[src/rtl/ram_pkg.sv]
// Shared definitions for the dual-port RAM with clear engine: state
// encoding, single-bit constants and lane-geometry helpers.
package ram_pkg;

    typedef enum logic {
        ST_CLEAR = 1'b0,
        ST_READY = 1'b1
    } state_e;

    localparam logic OFF = 1'b0;
    localparam logic ON  = 1'b1;

    // Number of write-enable lanes in a data word.
    function automatic int laneCount(input int bitWidth, input int laneWidth);
        return bitWidth / laneWidth;
    endfunction

    // True when the word splits into whole lanes; used by the elaboration check.
    function automatic bit lanesDivide(input int bitWidth, input int laneWidth);
        return (bitWidth % laneWidth) == 0;
    endfunction

endpackage

[src/rtl/ram_clear_seq.sv]
// Clear sequencer: the CLEAR/READY FSM plus the sweep counter that walks
// every address once, writing zero, after reset or on a clear request.
module ram_clear_seq
    import ram_pkg::*;
#(
    parameter int SZB = 4
) (
    input  logic           clock,
    input  logic           reset,
    input  logic           clr,
    output logic           busy,
    output logic           clrWe,
    output logic [SZB-1:0] clrAddr
);

    localparam logic [SZB-1:0] LAST_ADDR = '1;

    state_e         stateQ;
    logic [SZB-1:0] cntQ;

    // Sweep every address in CLEAR, then wait in READY for a clear request.
    always_ff @(posedge clock or posedge reset) begin
        if (reset) begin
            stateQ <= ST_CLEAR;
            cntQ   <= '0;
        end else begin
            case (stateQ)
                ST_CLEAR: begin
                    cntQ <= cntQ + 1'b1;
                    if (cntQ == LAST_ADDR) begin
                        stateQ <= ST_READY;
                    end
                end
                ST_READY: begin
                    if (clr == ON) begin
                        stateQ <= ST_CLEAR;
                        cntQ   <= '0;
                    end
                end
                default: begin
                    stateQ <= ST_CLEAR;
                    cntQ   <= '0;
                end
            endcase
        end
    end

    assign busy    = (stateQ == ST_CLEAR);
    assign clrWe   = busy;
    assign clrAddr = cntQ;

endmodule

[src/rtl/ram_dp_clr.sv]
// Simple-dual-port RAM with per-lane write enables and a sequential
// zero-fill engine. Optional macro RAM_DP_OUTREG_EN adds an output
// register stage (read latency 2 instead of 1).
module ram_dp_clr
    import ram_pkg::*;
#(
    parameter int BIT  = 8,
    parameter int SZB  = 4,
    parameter int LANE = 8
) (
    input  logic                clock,
    input  logic                reset,
    input  logic                clr,
    output logic                busy,
    input  logic                we,
    input  logic [BIT/LANE-1:0] wbe,
    input  logic [SZB-1:0]      waddr,
    input  logic [BIT-1:0]      d,
    input  logic                re,
    input  logic [SZB-1:0]      raddr,
    output logic [BIT-1:0]      q,
    output logic                qv
);

    localparam int NL  = laneCount(BIT, LANE);
    localparam int SZA = 1 << SZB;

    if (!lanesDivide(BIT, LANE)) begin : gLaneCheck
        $error("ram_dp_clr: BIT must be a multiple of LANE");
    end

    logic [BIT-1:0] mem [SZA];

    logic           clrWe;
    logic [SZB-1:0] clrAddr;
    logic           writeEn;
    logic           readEn;
    logic [BIT-1:0] readWord_d;
    logic [BIT-1:0] rdQ;
    logic           rdVldQ;

    ram_clear_seq #(
        .SZB (SZB)
    ) uClearSeq (
        .clock   (clock),
        .reset   (reset),
        .clr     (clr),
        .busy    (busy),
        .clrWe   (clrWe),
        .clrAddr (clrAddr)
    );

    assign writeEn = !busy && !clr && we;
    assign readEn  = !busy && !clr && re;

    // Read data with write-first forwarding of the lanes written this cycle.
    always_comb begin
        readWord_d = mem[raddr];
        if (writeEn && (waddr == raddr)) begin
            for (int l = 0; l < NL; l++) begin
                if (wbe[l]) begin
                    readWord_d[l*LANE +: LANE] = d[l*LANE +: LANE];
                end
            end
        end
    end

    // Array write port: the clear sweep owns it while busy, else lane writes.
    always_ff @(posedge clock) begin
        if (clrWe) begin
            mem[clrAddr] <= '0;
        end else if (writeEn) begin
            for (int l = 0; l < NL; l++) begin
                if (wbe[l]) begin
                    mem[waddr][l*LANE +: LANE] <= d[l*LANE +: LANE];
                end
            end
        end
    end

    // Array read register: captures on accepted reads, holds otherwise.
    always_ff @(posedge clock or posedge reset) begin
        if (reset) begin
            rdQ    <= '0;
            rdVldQ <= OFF;
        end else begin
            rdVldQ <= readEn;
            if (readEn) begin
                rdQ <= readWord_d;
            end
        end
    end

`ifdef RAM_DP_OUTREG_EN
    logic [BIT-1:0] outQ;
    logic           outVldQ;

    // Output stage: delays read data one cycle, dropped once a sweep starts.
    always_ff @(posedge clock or posedge reset) begin
        if (reset) begin
            outQ    <= '0;
            outVldQ <= OFF;
        end else begin
            outVldQ <= rdVldQ && !busy;
            if (rdVldQ && !busy) begin
                outQ <= rdQ;
            end
        end
    end

    assign q  = outQ;
    assign qv = outVldQ;
`else
    assign q  = rdQ;
    assign qv = rdVldQ;
`endif

endmodule

[config.mk]
export PLATFORM = asap7
export DESIGN_NAME = ram_dp_clr
export DESIGN_NICKNAME = d
export VERILOG_FILES = /design/src/rtl/ram_pkg.sv /design/src/rtl/ram_clear_seq.sv /design/src/rtl/ram_dp_clr.sv
export SDC_FILE = /design/constraint.sdc
export NUM_CORES = 1
export LEC_CHECK = 0
export BUFFER_PORTS_ARGS = -buffer_cell BUFx2_ASAP7_75t_R
export CAP_MARGIN = 25
export CORE_ASPECT_RATIO = 0.7
export CORE_MARGIN = 0.75
export CORE_UTILIZATION = 56
export CORNER = TC
export DETAILED_ROUTE_END_ITERATION = 16
export GPL_TIMING_DRIVEN = 1
export PLACE_DENSITY = 0.78
export SYNTH_ARGS = -nofsm -noshare
export SYNTH_HDL_FRONTEND = slang
export SYNTH_SLANG_ARGS = --single-unit
[constraint.sdc]
# times in ps, capacitances in fF
create_clock -name clock -period 300 [get_ports clock]
set_clock_uncertainty 10 [all_clocks]
set_input_delay 15 -clock clock [delete_from_list [all_inputs] [get_ports clock]]
set_output_delay 15 -clock clock [all_outputs]
set_load 0.5 [all_outputs]
Word-level counts from Yosys, hierarchy flattened. Memory sizes are Yosys's and may differ from the RTL's. Index checks and enable logic that the tools add are counted.

Flip-flop bits (word level): 14. Word-level logic and storage cells: 31. Memories kept: 1. Output and inout bits: 10. RAM bits: 128.

$add $sub $neg: 1. Equality and inequality tests: 3. Multiplexer cells: 15. Bitwise logic cells: 1. Reduce and logical (&&, ||, !) cells: 6.

Memories: mem (depth 16, width 8, rd ports 1, clocked after Yosys merged registers in 0, wr ports 1, RTL line ram_dp_clr.sv:32) `logic [BIT-1:0] mem [SZA];`.

Operators by type and width (count): $mux W8 (3); $mux W1 (8); $mux W4 (2); $pmux W4 S2 (1); $reduce_or A8 Y1 (1); $add A4 B1 Y4 const B (1); $eq A4 B4 Y1 (1); $eq A4 B4 Y1 const B (1); $logic_and A1 B1 Y1 (4); $ne A2 B2 Y1 const B (1); $pmux W1 S2 (1); $logic_not A1 Y1 (1); $not A1 Y1 (1).

Logic depth before layout (Yosys ltp). Gate-level depths: netlist (run 1).

Word-level depth: 8. Mapped depth: 8. Gate-level depth less buffers: 5.

By module. From an unflattened synthesis (run 1), not the netlist that was laid out.

Cell total of the unflattened synthesis: 827. Area, all modules: 106.755 sq um.

Modules (own cells, without submodules): ram_dp_clr (cells each 798, area each 102.556 sq um, times used 1); ram_clear_seq (cells each 29, area each 4.199 sq um, times used 1).

Least setup slack after synthesis (run 1). No wires, ideal clock.

Path type: reg2reg. Start: reg uClearSeq.stateQ. End: mem mem[7][7]. Stages on the path, launching flop included: 7. Setup slack: -10.7 ps. Data arrival time: 280.4 ps. Setup time: 20.2 ps. Clock period less this slack: 310.7 ps. Cells stage by stage: DFFASRHQNx1 OR2x6 OR3x1 AOI211x1 BUFx3 AND3x1 AO21x1.

Cells in the longest elaborated chain, start to end: 7. Elaborated cells between the ends (all ways): 10. Classes of those cells: mux: 7; reduce/logical: 3.

Ends and longest elaborated chain: from (decl) (RTL line ram_clear_seq.sv:18) `state_e stateQ;`; from (signal assigned) (RTL line ram_clear_seq.sv:24) `stateQ <= ST_CLEAR;`; from (signal assigned) (RTL line ram_clear_seq.sv:31) `stateQ <= ST_READY;`; from (signal assigned) (RTL line ram_clear_seq.sv:36) `stateQ <= ST_CLEAR;`; $logic_and A1 B1 Y1 (2 in series) (RTL line ram_dp_clr.sv:53) `assign writeEn = !busy && !clr && we;`; $mux W1 (RTL line ram_dp_clr.sv:72) `end else if (writeEn) begin`; $mux W1 (RTL line ram_dp_clr.sv:70) `if (clrWe) begin`; $mux W1 (implied by the code) (RTL line ram_dp_clr.sv:75) `mem[waddr][l*LANE +: LANE] <= d[l*LANE +: LANE];`; $reduce_or A8 Y1 (no line); $mux W8 (no line), or another cell as far along; to (decl) (RTL line ram_dp_clr.sv:32).

Several ways; a longest one is shown, not always the timed one.

Worst setup path in the final report (run 1).
Start: reg uClearSeq.stateQ. End: mem mem[8][6].

Same word-level chain as after synthesis.

==> results.txt, run 1 <==
- By area, the combinational part of the netlist is dominated by compound AO/OA/AOI/OAI gates.
- 1st-pass router iterations: 6
- DRT Wirelength: 2.503 mm
- The critical path contains buffers and inverters numbering 4 combined.
- Among all flip-flop cells after synthesis, the most frequent one is DFFHQNx1.
* Critical Path Sink Type: flop
* Max-Slew Margin vs Limit: 67.74%
* Final critical-path setup slack: -13.26 ps
- Die extent in x: 17.62 µm
- Start of the worst register-to-register path: uClearSeq.stateQ
* Mean cell area of the mapped netlist: 0.1274 µm²
- Bufs on Longest Clock Path: 2
- The cell area that synthesis handed to floorplanning was 101.8 µm².
* Final Hold Slack: -0.2403 ps
* Synth Instances: 799
- The initial utilization of the core area, before any placement, comes to 57.16%.
- Cell variety after synth: 27
* Number of top-level design ports: 32
* Grt ovf: 0
- Number of max-capacitance violations reported: 0
- Share of flip-flops with an asynchronous set or reset after synthesis: 9.859%
- After detailed routing, the number of remaining DRC violations is 0.
- For this design the ratio of total power to cell area is 22,660 mW/mm².
- Timing startpoint of the critical path: uClearSeq.stateQ
- Leading cell types by count after synthesis: DFFHQNx1, AND3x1, NAND2x1
- All-layer global routing usage: 13.79%
* Post-DR wirelength/cell: 2.488 µm
- Of the total synthesized cell area, the portion taken by full adders, half adders and majority gates is 0%.
- Violated checks: hold timing, setup timing
* Clock network fraction of design power: 19.8%
- Summing the areas of all compound-gate instances in the mapped netlist gives 27.55% of the synthesized area.
* Number of buffers added on ports: 31
- Cell repeated most along the worst path: BUFx12f
- Leakage power total: 113.5 nW
- Sorting the synthesized cells by area gives the leading types as DFFHQNx1, AND3x1, OA211x2.
- Launch point of the worst hold path: d[0]
- Largest vdd supply drop: 12.61 mV
- Per-cell via count in the routed design: 8.076
- Pins Over Slew Limit: 0
* Synthesized-area fraction occupied by xor and xnor cells: 0.9450%
- Net switching is 35.35% of the power.
- Vert. Die Dim: 12.78 µm
- Cells with a size suffix above 1 make up 32.68% of the layout.
* Maximum number of pins on one net before global-route repair: 58
- Final cycle utilization of the critical path: 104.4%
- On the worst path, the slowest cell contributes a delay of 72 ps.
- Family with the most delay on the worst path: buffers and inverters
- After synthesis the netlist holds a flip-flop and latch count of 142.
- The worst setup path is launched from a flop.
- The first global-routing pass estimated 3.849 mm of wire.
* Largest fanout on the critical path: 8
* Clock Tree Root: BUFx4
- ANT nets after route: 0
- For the worst setup path, the data arrival time is 375 ps.
* Latest clock arrival within the worst-skew pair: 89 ps
- The flow ran to the end, but the final reports show violations.
- The most common cell in the synthesized netlist is DFFHQNx1.
- Sequential area share after synthesis: 41.87%
- The core region is 178.1 µm².
* Synthesis-to-finish area growth: 18.69%
- Level count of the clock H-tree: 4
- STA puts the critical path data required time at 362 ps.
- Detailed placement ended at an HPWL of 1.681 mm.
- Total power for the finished layout comes to 2.739 mW.
* Design internal power: 1.770 mW
- Standard-cell row count: 41
- Final count of negative-setup-slack endpoints: 97
* Post-layout minimum cycle time: 313.3 ps
- Transition time at the pin with the least slew margin: 103.2 ps
- Net count, final: 933
- Clk pin slew, worst setup/hold paths: 18 ps
* TritonCTS clock tree: built
- Number of buffers added by the clock tree synthesis step: 17
- For this design, the slowest cell found on the critical path is DFFASRHQNx1.
- The die covers 225.2 µm².
- Chain of cells forming the critical path: BUFx3, BUFx6f, NOR2x2, AO32x1, AND3x4, BUFx12f, BUFx12f, AND3x1, AO21x1
- Top-area cell type share of the netlist area: 36.66%
- Combinational logic burns 41.6% of the power.
* Simple logic cell fraction of the synthesized area: 21.28%
- For this run, the number of Yosys warnings is 1.
- Final antenna diode count: 0
- The via count of the first global-routing pass was 7,246.
* Setup Total Neg Slack: -476.4 ps
* CTS Sinks: 142
- Sequential power share: 38.6%
* Switching pwr: 968.1 µW
- Setup repair after global routing could not meet its margin everywhere.
- The tightest min-delay check is of the input port to flop type.
- Of all cell types, the one taking the most synthesized area is DFFHQNx1.
* Routability cong.: 0.5807
* Number of DRC markers in iteration 0: 302
- The number of hold-slack violations in the final timing report is 1.
- The worst setup path is of the flop to flop kind.
* Achievable clock frequency: 3.192 GHz
* Total number of vias: 8,124
==> worst reg2reg max path, stage delays in order (launching register included) <==
cell         delay (ps)
DFFASRHQNx1          72
BUFx3                29
BUFx6f               20
NOR2x2               11
AO32x1               30
AND3x4               37
BUFx12f              22
BUFx12f              26
AND3x1               26
AO21x1               17
==> final timing paths <==
path / to / slack [ps] / cells after the start
worst max-delay path: mem[8][6] / -13 / 9
worst min-delay path: mem[5][0] / -0.2 / 5
worst max register to register: mem[8][6] / -13 / 9
worst min register to register: mem[6][4] / 42 / 1
max in group asynchronous: q[7] / 246 / 6
min in group asynchronous: q[5] / 6 / 6
==> power groups by stage <==
stage               Combinational, mW  Clock [mW]  Sequential (mW)
floorplan                       0.756           0             1.05
global placement                0.946           0             1.07
detailed placement              0.968           0             1.07
CTS                              1.11       0.538             1.06
global route                     1.18       0.558             1.07
finish                           1.14       0.542             1.06
==> cell families after synthesis <==
kind of cell / Yosys count
AO/OA/AOI/OAI: 257
AND/OR/NAND/NOR: 246
buffers and inverters: 147
flip-flops: 142
XOR/XNOR: 6
other: 1
==> flip-flops by register name (all words and copies together) (netlist names) <==
name               cells
qv                     1
uClearSeq.clrAddr      4
mem                  128
uClearSeq.stateQ       1
q                      8
==> layout make-up <==
class                           instances  area (µm²)
Timing Repair Buffer                  139       14.22
Sequential cell                       142       42.63
Tap cell                               82       2.391
Inverter                               88       3.849
Clock buffer                           24       4.447
Fill cell                             837       57.28
Tie cell                               14      0.6124
Clock inverter                          8      0.6561
Multi-Input combinational cell        509       52.05
==> through the flow <==
stage	instance area (µm²)	worst slack [ps]	utilization (%)	cells
after CTS	120.3	-6.841	67.52	1001
after detailed placement	109.7	-15.96	61.57	928
final	120.9	-13.26	67.84	1006
after floorplan	102.5	-10.32	-	812
after global placement	109.7	-11.69	61.57	928
after global routing	120.9	-19.96	67.84	1006
==> routing by layer <==
layer  vias to the layer above  wire, µm  track usage (%)
M7                           -         0                0
M6                           0         0                0
M2                        4250       887            33.83
M1                        3002         -                -
M3                         779      1154            25.80
M4                          93       387            4.429
M5                           0        73            3.869
==> what timing repair did <==
action / 4_1_cts / 5_1_grt
pin swaps: 9 / 12
setup endpoints to repair: 118 / 117
resized for setup: 42 / 1
hold buffers: 29 / 2
gates cloned: 3 / 0
setup buffers: 10 / 4
endpoints found under the hold margin: 123 / 3
==> cell usage in the layout, fill, tap and decap left out, drive strengths merged, types with 2 or more instances in the layout <==
cell type,count
AOI22,3
NAND2,92
OR2,4
DFFHQN,128
OAI21,4
AO32,2
INV,96
OA211,73
BUF,163
AND3,123
NOR2,3
DFFASRHQN,14
AO21,89
AOI21,69
OR3,17
OA33,16
AND4,2
XNOR2,6
AND2,4
TIEHI,14
No activity file was read; power rests on OpenSTA's default activity.
==> run 2: changes to the inputs <==
Settings changed: CORE_UTILIZATION 56 to 65, PLACE_DENSITY 0.78 to 0.85.
Clock period 300 ps to 380 ps, I/O delays scaled along.
==> results.txt, run 2 (synthesized netlist as in run 1, its figures left out) <==
- The flow ran to the end, and the final reports show no timing, DRC or antenna violations.
- Max-Slew Margin vs Limit: 37.14%
- Post-layout minimum cycle time: 371.8 ps
- The worst register-to-register path has a setup slack of 8 ps.
* Total die area: 197.0 µm²
* Achievable clock frequency: 2.690 GHz
* Number of max-capacitance violations reported: 0
* M4 Usage GRT: 5.787%
- For hold timing, the worst endpoint is uClearSeq.clrAddr[3].
- 1st-pass router iterations: 4
- In the final design database the tool counted 866 nets.
* Routability cong.: 0.5952
* Bufs on Longest Clock Path: 2
* Number of DRC markers in iteration 0: 283
- The filler cells instantiated in the layout total 713.
* Largest fanout on the critical path: 22
* Maximum number of pins on one net before global-route repair: 94
- From left edge to right edge, the die measures 16.46 µm.
* Standard-cell row count: 38
* Largest vdd supply drop: 5.829 mV
- Crit start category: flop
* Final cell count without fillers: 933
* Synthesis-to-finish area growth: 10.38%
- All-layer global routing usage: 14.34%
* Number of placed instances with taps included: 876
- On the critical path, the stage with the largest delay is an instance of OA211x2.
* Vert. Die Dim: 11.97 µm
* Setup Total Neg Slack: 0 ps
- STA puts the critical path data required time at 444 ps.
- During I/O placement, the number of pins put on the boundary was 32.
* M3 track utilization from global routing: 27.46%
- Flip-flop count of the largest register after layout: 128
- Core area: 152.9 µm²
* Total number of vias: 7,740
- Summed over all layers, the global routing overflow is 0.
- Global-route wire length before repair: 3.565 mm
- Leakage power total: 98.46 nW
- The startpoint identified for the worst hold timing path is clr.
- Setup violations remaining at the end of the flow were counted as 0.
- At the placement stage, the worst setup path has a slack of 23.09 ps.
- Latest clock arrival within the worst-skew pair: 85 ps
- At the pin with the least slew margin, the transition time is 201.2 ps.
- TritonCTS clock tree: built
- The critical path goes through OR2x6, OR3x1, OA211x2, BUFx3, NAND2x1, AOI21x1.
* Final Hold Violating Endpoints: 0
* Post-route total power: 2.039 mW
- Pins Over Slew Limit: 0
- Clk pin slew, worst setup/hold paths: 16 ps
- Worst flop-to-flop path endpoint: mem[11][3]
- In the final layout, the share of cells above drive strength 1 is 24.74%.
* Critical path data arrival time: 436 ps
* Power Density: 18,140 mW/mm²
* Per-cell via count in the routed design: 8.296
- Post-DR wirelength/cell: 2.441 µm
- Final critical-path setup slack: 8.240 ps
- Initial standard-cell utilization of the core: 66.59%
- Buffers inserted during clock tree synthesis total 17.
- Worst hold-check path type: input port to flop
- In this design, the stage delay of the slowest critical-path cell is 75 ps.
- After routing the design area is 112.4 µm².
* Setup Buffers After CTS: 0
- Wires add up to 2.277 mm.
- Leaving out fill and tap cells, the most frequent cells in the layout are DFFHQNx1, AND3x1, NAND2x1.
* Multi-input combinational cell area: 50.68 µm²
* # DRC: 0
* Level count of the clock H-tree: 4
- Final cycle utilization of the critical path: 97.83%
- Setup repair after global routing left no endpoint under its margin.
* Critical Path Sink Type: flop
* Number of global-route vias before repair: 6,956
* Register ranked first by flip-flop count: mem
- Resize count post-CTS: 0
- Start of the worst register-to-register path: uClearSeq.stateQ
* ANT nets after route: 0
- Summing all placed instances gives a cell area of 104.0 µm².
* Most common cell after layout, fill and taps aside: DFFHQNx1
* Final antenna diode count: 0
* Worst setup path class: flop to flop
- Clock tree synthesis found a total of 142 sinks.
- Most used routing layer in global routing: M2
- Hpwl dp: 1.544 mm
- Cells on worst reg2reg path: 6
- In the global route stage, M2 resource usage came out at 33.92%.
* Number of buffers added on ports: 31
- In the final layout, flip-flops and latches occupy 42.63 µm².
* Clock Tree Root: BUFx4
- Along the worst hold path, the cell count comes to 6.
## run 2: stage by stage
step	utilization [%]	hold WS, ps
floorplan	-	16.61
global placement	67.98	39.98
detailed placement	67.98	42.29
CTS	73.50	5.268
global route	73.50	6.525
finish	73.50	7.138
## run 2: final cells by class
cell class	instances	share of cell area (%)
multi-input combinational	509	45.09
sequential	142	37.93
clock buffer	26	5.357
timing repair buffer	72	5.150
inverter	88	3.425
tap	76	1.972
tie	14	0.5448
clock inverter	6	0.5318
## run 2: how the worst max path moves through the flow
stage / slack, ps / to / depth (start not counted) / startpoint
floorplan: 69 / mem[7][7] / 6 / uClearSeq.stateQ
global placement: 35 / mem[11][3] / 6 / uClearSeq.stateQ
detailed placement: 23 / mem[11][3] / 6 / uClearSeq.stateQ
CTS: 17 / mem[11][3] / 6 / uClearSeq.stateQ
global route: 3 / mem[11][3] / 6 / uClearSeq.stateQ
finish: 8 / mem[11][3] / 6 / uClearSeq.stateQ
## run 2: per-layer routing
layer	share of wire [%]	wire (µm)
M4	15	349
M6	0.13	3
M2	34	768
M3	48	1100
M7	0	0
M5	2.4	54
## run 2: where the power goes
group | switching (mW) | internal, mW
clock network | 0.189 | 0.345
registers | 0.122 | 0.714
logic | 0.393 | 0.277
total | 0.704 | 1.34
## run 2: what timing repair did
item / 4_1_cts / 5_1_grt
hold buffers: 25 / 0
hold endpoints to repair: 54 / 0
setup endpoints to repair: 0 / 0
## run 2: worst max-delay path: cells and delay by family (launching register included)
kind | cells | cell delay [ps]
AOI/OAI and AO/OA | 2 | 94
and+or+nand+nor | 3 | 131
DFF | 1 | 74
buffers and inverters | 1 | 44
==> run 3: changes to the inputs <==
Settings changed: CORE_UTILIZATION 65 to 62, PLACE_DENSITY 0.85 to 0.82.
Clock period 380 ps to 425 ps, I/O delays scaled along.
==> results.txt, run 3 (synthesized netlist as in run 1, its figures left out) <==
* Vert. Die Dim: 12.22 µm
* Gate power share: 33.5%
- Start of the worst register-to-register path: uClearSeq.stateQ
- ANT nets after route: 0
- Worst flop-to-flop path endpoint: mem[1][4]
- For this run, the total global-route usage over all layers was measured as 14.01%.
* Critical path's largest stage delay: 93 ps
* Fillers: 761
* Design internal power: 1.177 mW
- Synthesis-to-finish area growth: 10.58%
- Clock Tree Root: BUFx4
- Final hold analysis gives a worst-case slack of 3.905 ps.
- The via count of the first global-routing pass was 7,086.
* Number of max-capacitance violations reported: 0
- Total die area: 205.5 µm²
- Post-route core utilization: 69.97%
- The congestion estimate from routability-driven global placement came to 0.6159.
* Largest vdd supply drop: 6.388 mV
* Hpwl dp: 1.602 mm
* Level count of the clock H-tree: 4
* Flip-flop count of the largest register after layout: 128
- The detailed router placed 7,804 vias in this run.
- After floorplanning, the core was sized to cover 160.9 µm².
- Global routing finished with a remaining overflow of 0.
- In this run, CTS created clock tree buffers numbering 17.
* Number of buffers added on ports: 31
- In the layout the commonest cells are DFFHQNx1, AND3x1, NAND2x1.
- Critical path data arrival time: 415 ps
- Bufs on Longest Clock Path: 2
- R2R Setup Slk: 66 ps
- Setup repair after global routing left no endpoint under its margin.
- The register with the most flip-flops in the final layout is mem.
- From left edge to right edge, the die measures 16.82 µm.
* Clk pin slew, worst setup/hold paths: 17 ps
- 1st-pass router iterations: 4
* Fraction of layout cells with a size suffix above 1: 25.26%
* Achievable clock frequency: 2.785 GHz
- Global-route wire length before repair: 3.601 mm
* Worst hold-check path type: input port to async pin
- In this run the power spent charging and discharging nets is 629.8 µW.
- Chain of cells forming the critical path: NOR2x1, AO21x1, AND4x2, NAND2x1, AOI21x1
- Post-layout minimum cycle time: 359.1 ps
- Maximum number of pins on one net before global-route repair: 58
- The library cell used most frequently in the layout, excluding fill and tap cells, is DFFHQNx1.
- Of the total power, the share spent switching nets is 34.85%.
* Sequential power share: 41.4%
* Outcome: finished clean
- The worst setup path is launched from a flop.
* Power Density: 16,050 mW/mm²
* Leakage power total: 98.51 nW
- Max-Slew Margin vs Limit: 53.51%
- In the routed design, unresolved DRC markers number 0.
- The number of setup buffers added after CTS is 0.
- The number of hold-slack violations in the final timing report is 0.
- Cells on worst reg2reg path: 5
- In the routed layout, each cell is associated on average with a via count of 8.293.
- Net count, final: 872
- Critical Path Sink Type: flop
* Max stage delay cell, worst path: AND4x2
- Standard-cell row count: 39
- TritonCTS built the clock tree.
* Required time at the endpoint of the critical path: 481 ps
- The first routing iteration left 214 violations.
- In the finished design, the share of the clock period the worst path needs comes to 84.48%.
- The share of total power dissipated in the clock network is 25.1%.
* DRT Wirelength: 2.303 mm
- Post-DR wirelength/cell: 2.447 µm
- Number of buffer and inverter stages on the critical path: 0
- Pins Over Slew Limit: 0
- Number of top-level design ports: 32
- Initial standard-cell utilization of the core: 63.28%
- Final count of negative-setup-slack endpoints: 0
- CTS Sinks: 142
* Latest clock arrival within the worst-skew pair: 86 ps
- The kind of cell with the highest combined delay along the critical path is simple AND/OR/NAND/NOR gates.
- Final antenna diode count: 0
- Worst setup path class: flop to flop
* Largest fanout on the critical path: 36
- Transition time at the pin with the least slew margin: 148.8 ps
* Setup Total Neg Slack: 0 ps
==> run 3: routing by layer <==
metal  up-vias  GRT usage, %  wire, µm
M3         700         26.59      1075
M2        4147         34.73       818
M5           6         3.161        52
M1        2880             -         -
M6           0             0         5
M4          71         4.233       351
M7           -             0         0
==> run 3: what timing repair did <==
item,CTS,global route
hold endpoints to repair,45,1
gates resized for setup,0,0
hold buffers,24,1
==> run 3: worst max path at each step <==
stage / from / end / slack [ps] / depth (start not counted)
global placement: uClearSeq.stateQ / mem[8][0] / 79 / 7
global route: uClearSeq.stateQ / mem[8][3] / 60 / 7
floorplan: uClearSeq.stateQ / mem[7][7] / 114 / 6
detailed placement: uClearSeq.stateQ / mem[8][1] / 73 / 7
CTS: uClearSeq.stateQ / mem[8][6] / 73 / 7
finish: uClearSeq.stateQ / mem[1][4] / 66 / 5
==> run 3: stage by stage <==
step | power (mW) | cell area (µm²) | instances | worst slack, ps
2_1_floorplan | 1.273 | 102.4 | 812 | 114.3
3_3_place_gp | 1.337 | 104.5 | 884 | 78.95
3_5_place_dp | 1.356 | 104.5 | 884 | 72.64
4_1_cts | 1.801 | 112.5 | 940 | 72.59
5_1_grt | 1.855 | 112.6 | 941 | 60.35
6_report | 1.807 | 112.6 | 941 | 65.95
==> run 3: final cells by class <==
type / count / area (µm²) / area share, %
multi-input cells: 509 / 50.68 / 45.01
tie cells: 14 / 0.6124 / 0.5438
clock inverters: 8 / 0.6853 / 0.6086
inverters: 88 / 3.849 / 3.418
flip-flops and latches: 142 / 42.63 / 37.86
well taps: 78 / 2.274 / 2.020
clock buffers: 24 / 5.555 / 4.933
repair buffers: 78 / 6.313 / 5.607
==> run 3: power groups by stage <==
stage / combinational (mW) / sequential, mW / clock [mW]
CTS: 0.601 / 0.748 / 0.452
detailed placement: 0.595 / 0.761 / 0
global placement: 0.580 / 0.757 / 0
floorplan: 0.528 / 0.745 / 0
finish: 0.606 / 0.748 / 0.453
global route: 0.635 / 0.754 / 0.466
==> run 3: worst min-delay path: stages <==
cell and delay, ps:
BUFx2 15, BUFx2 17, BUFx2 17, BUFx2 17, INVx1 7, BUFx2 38
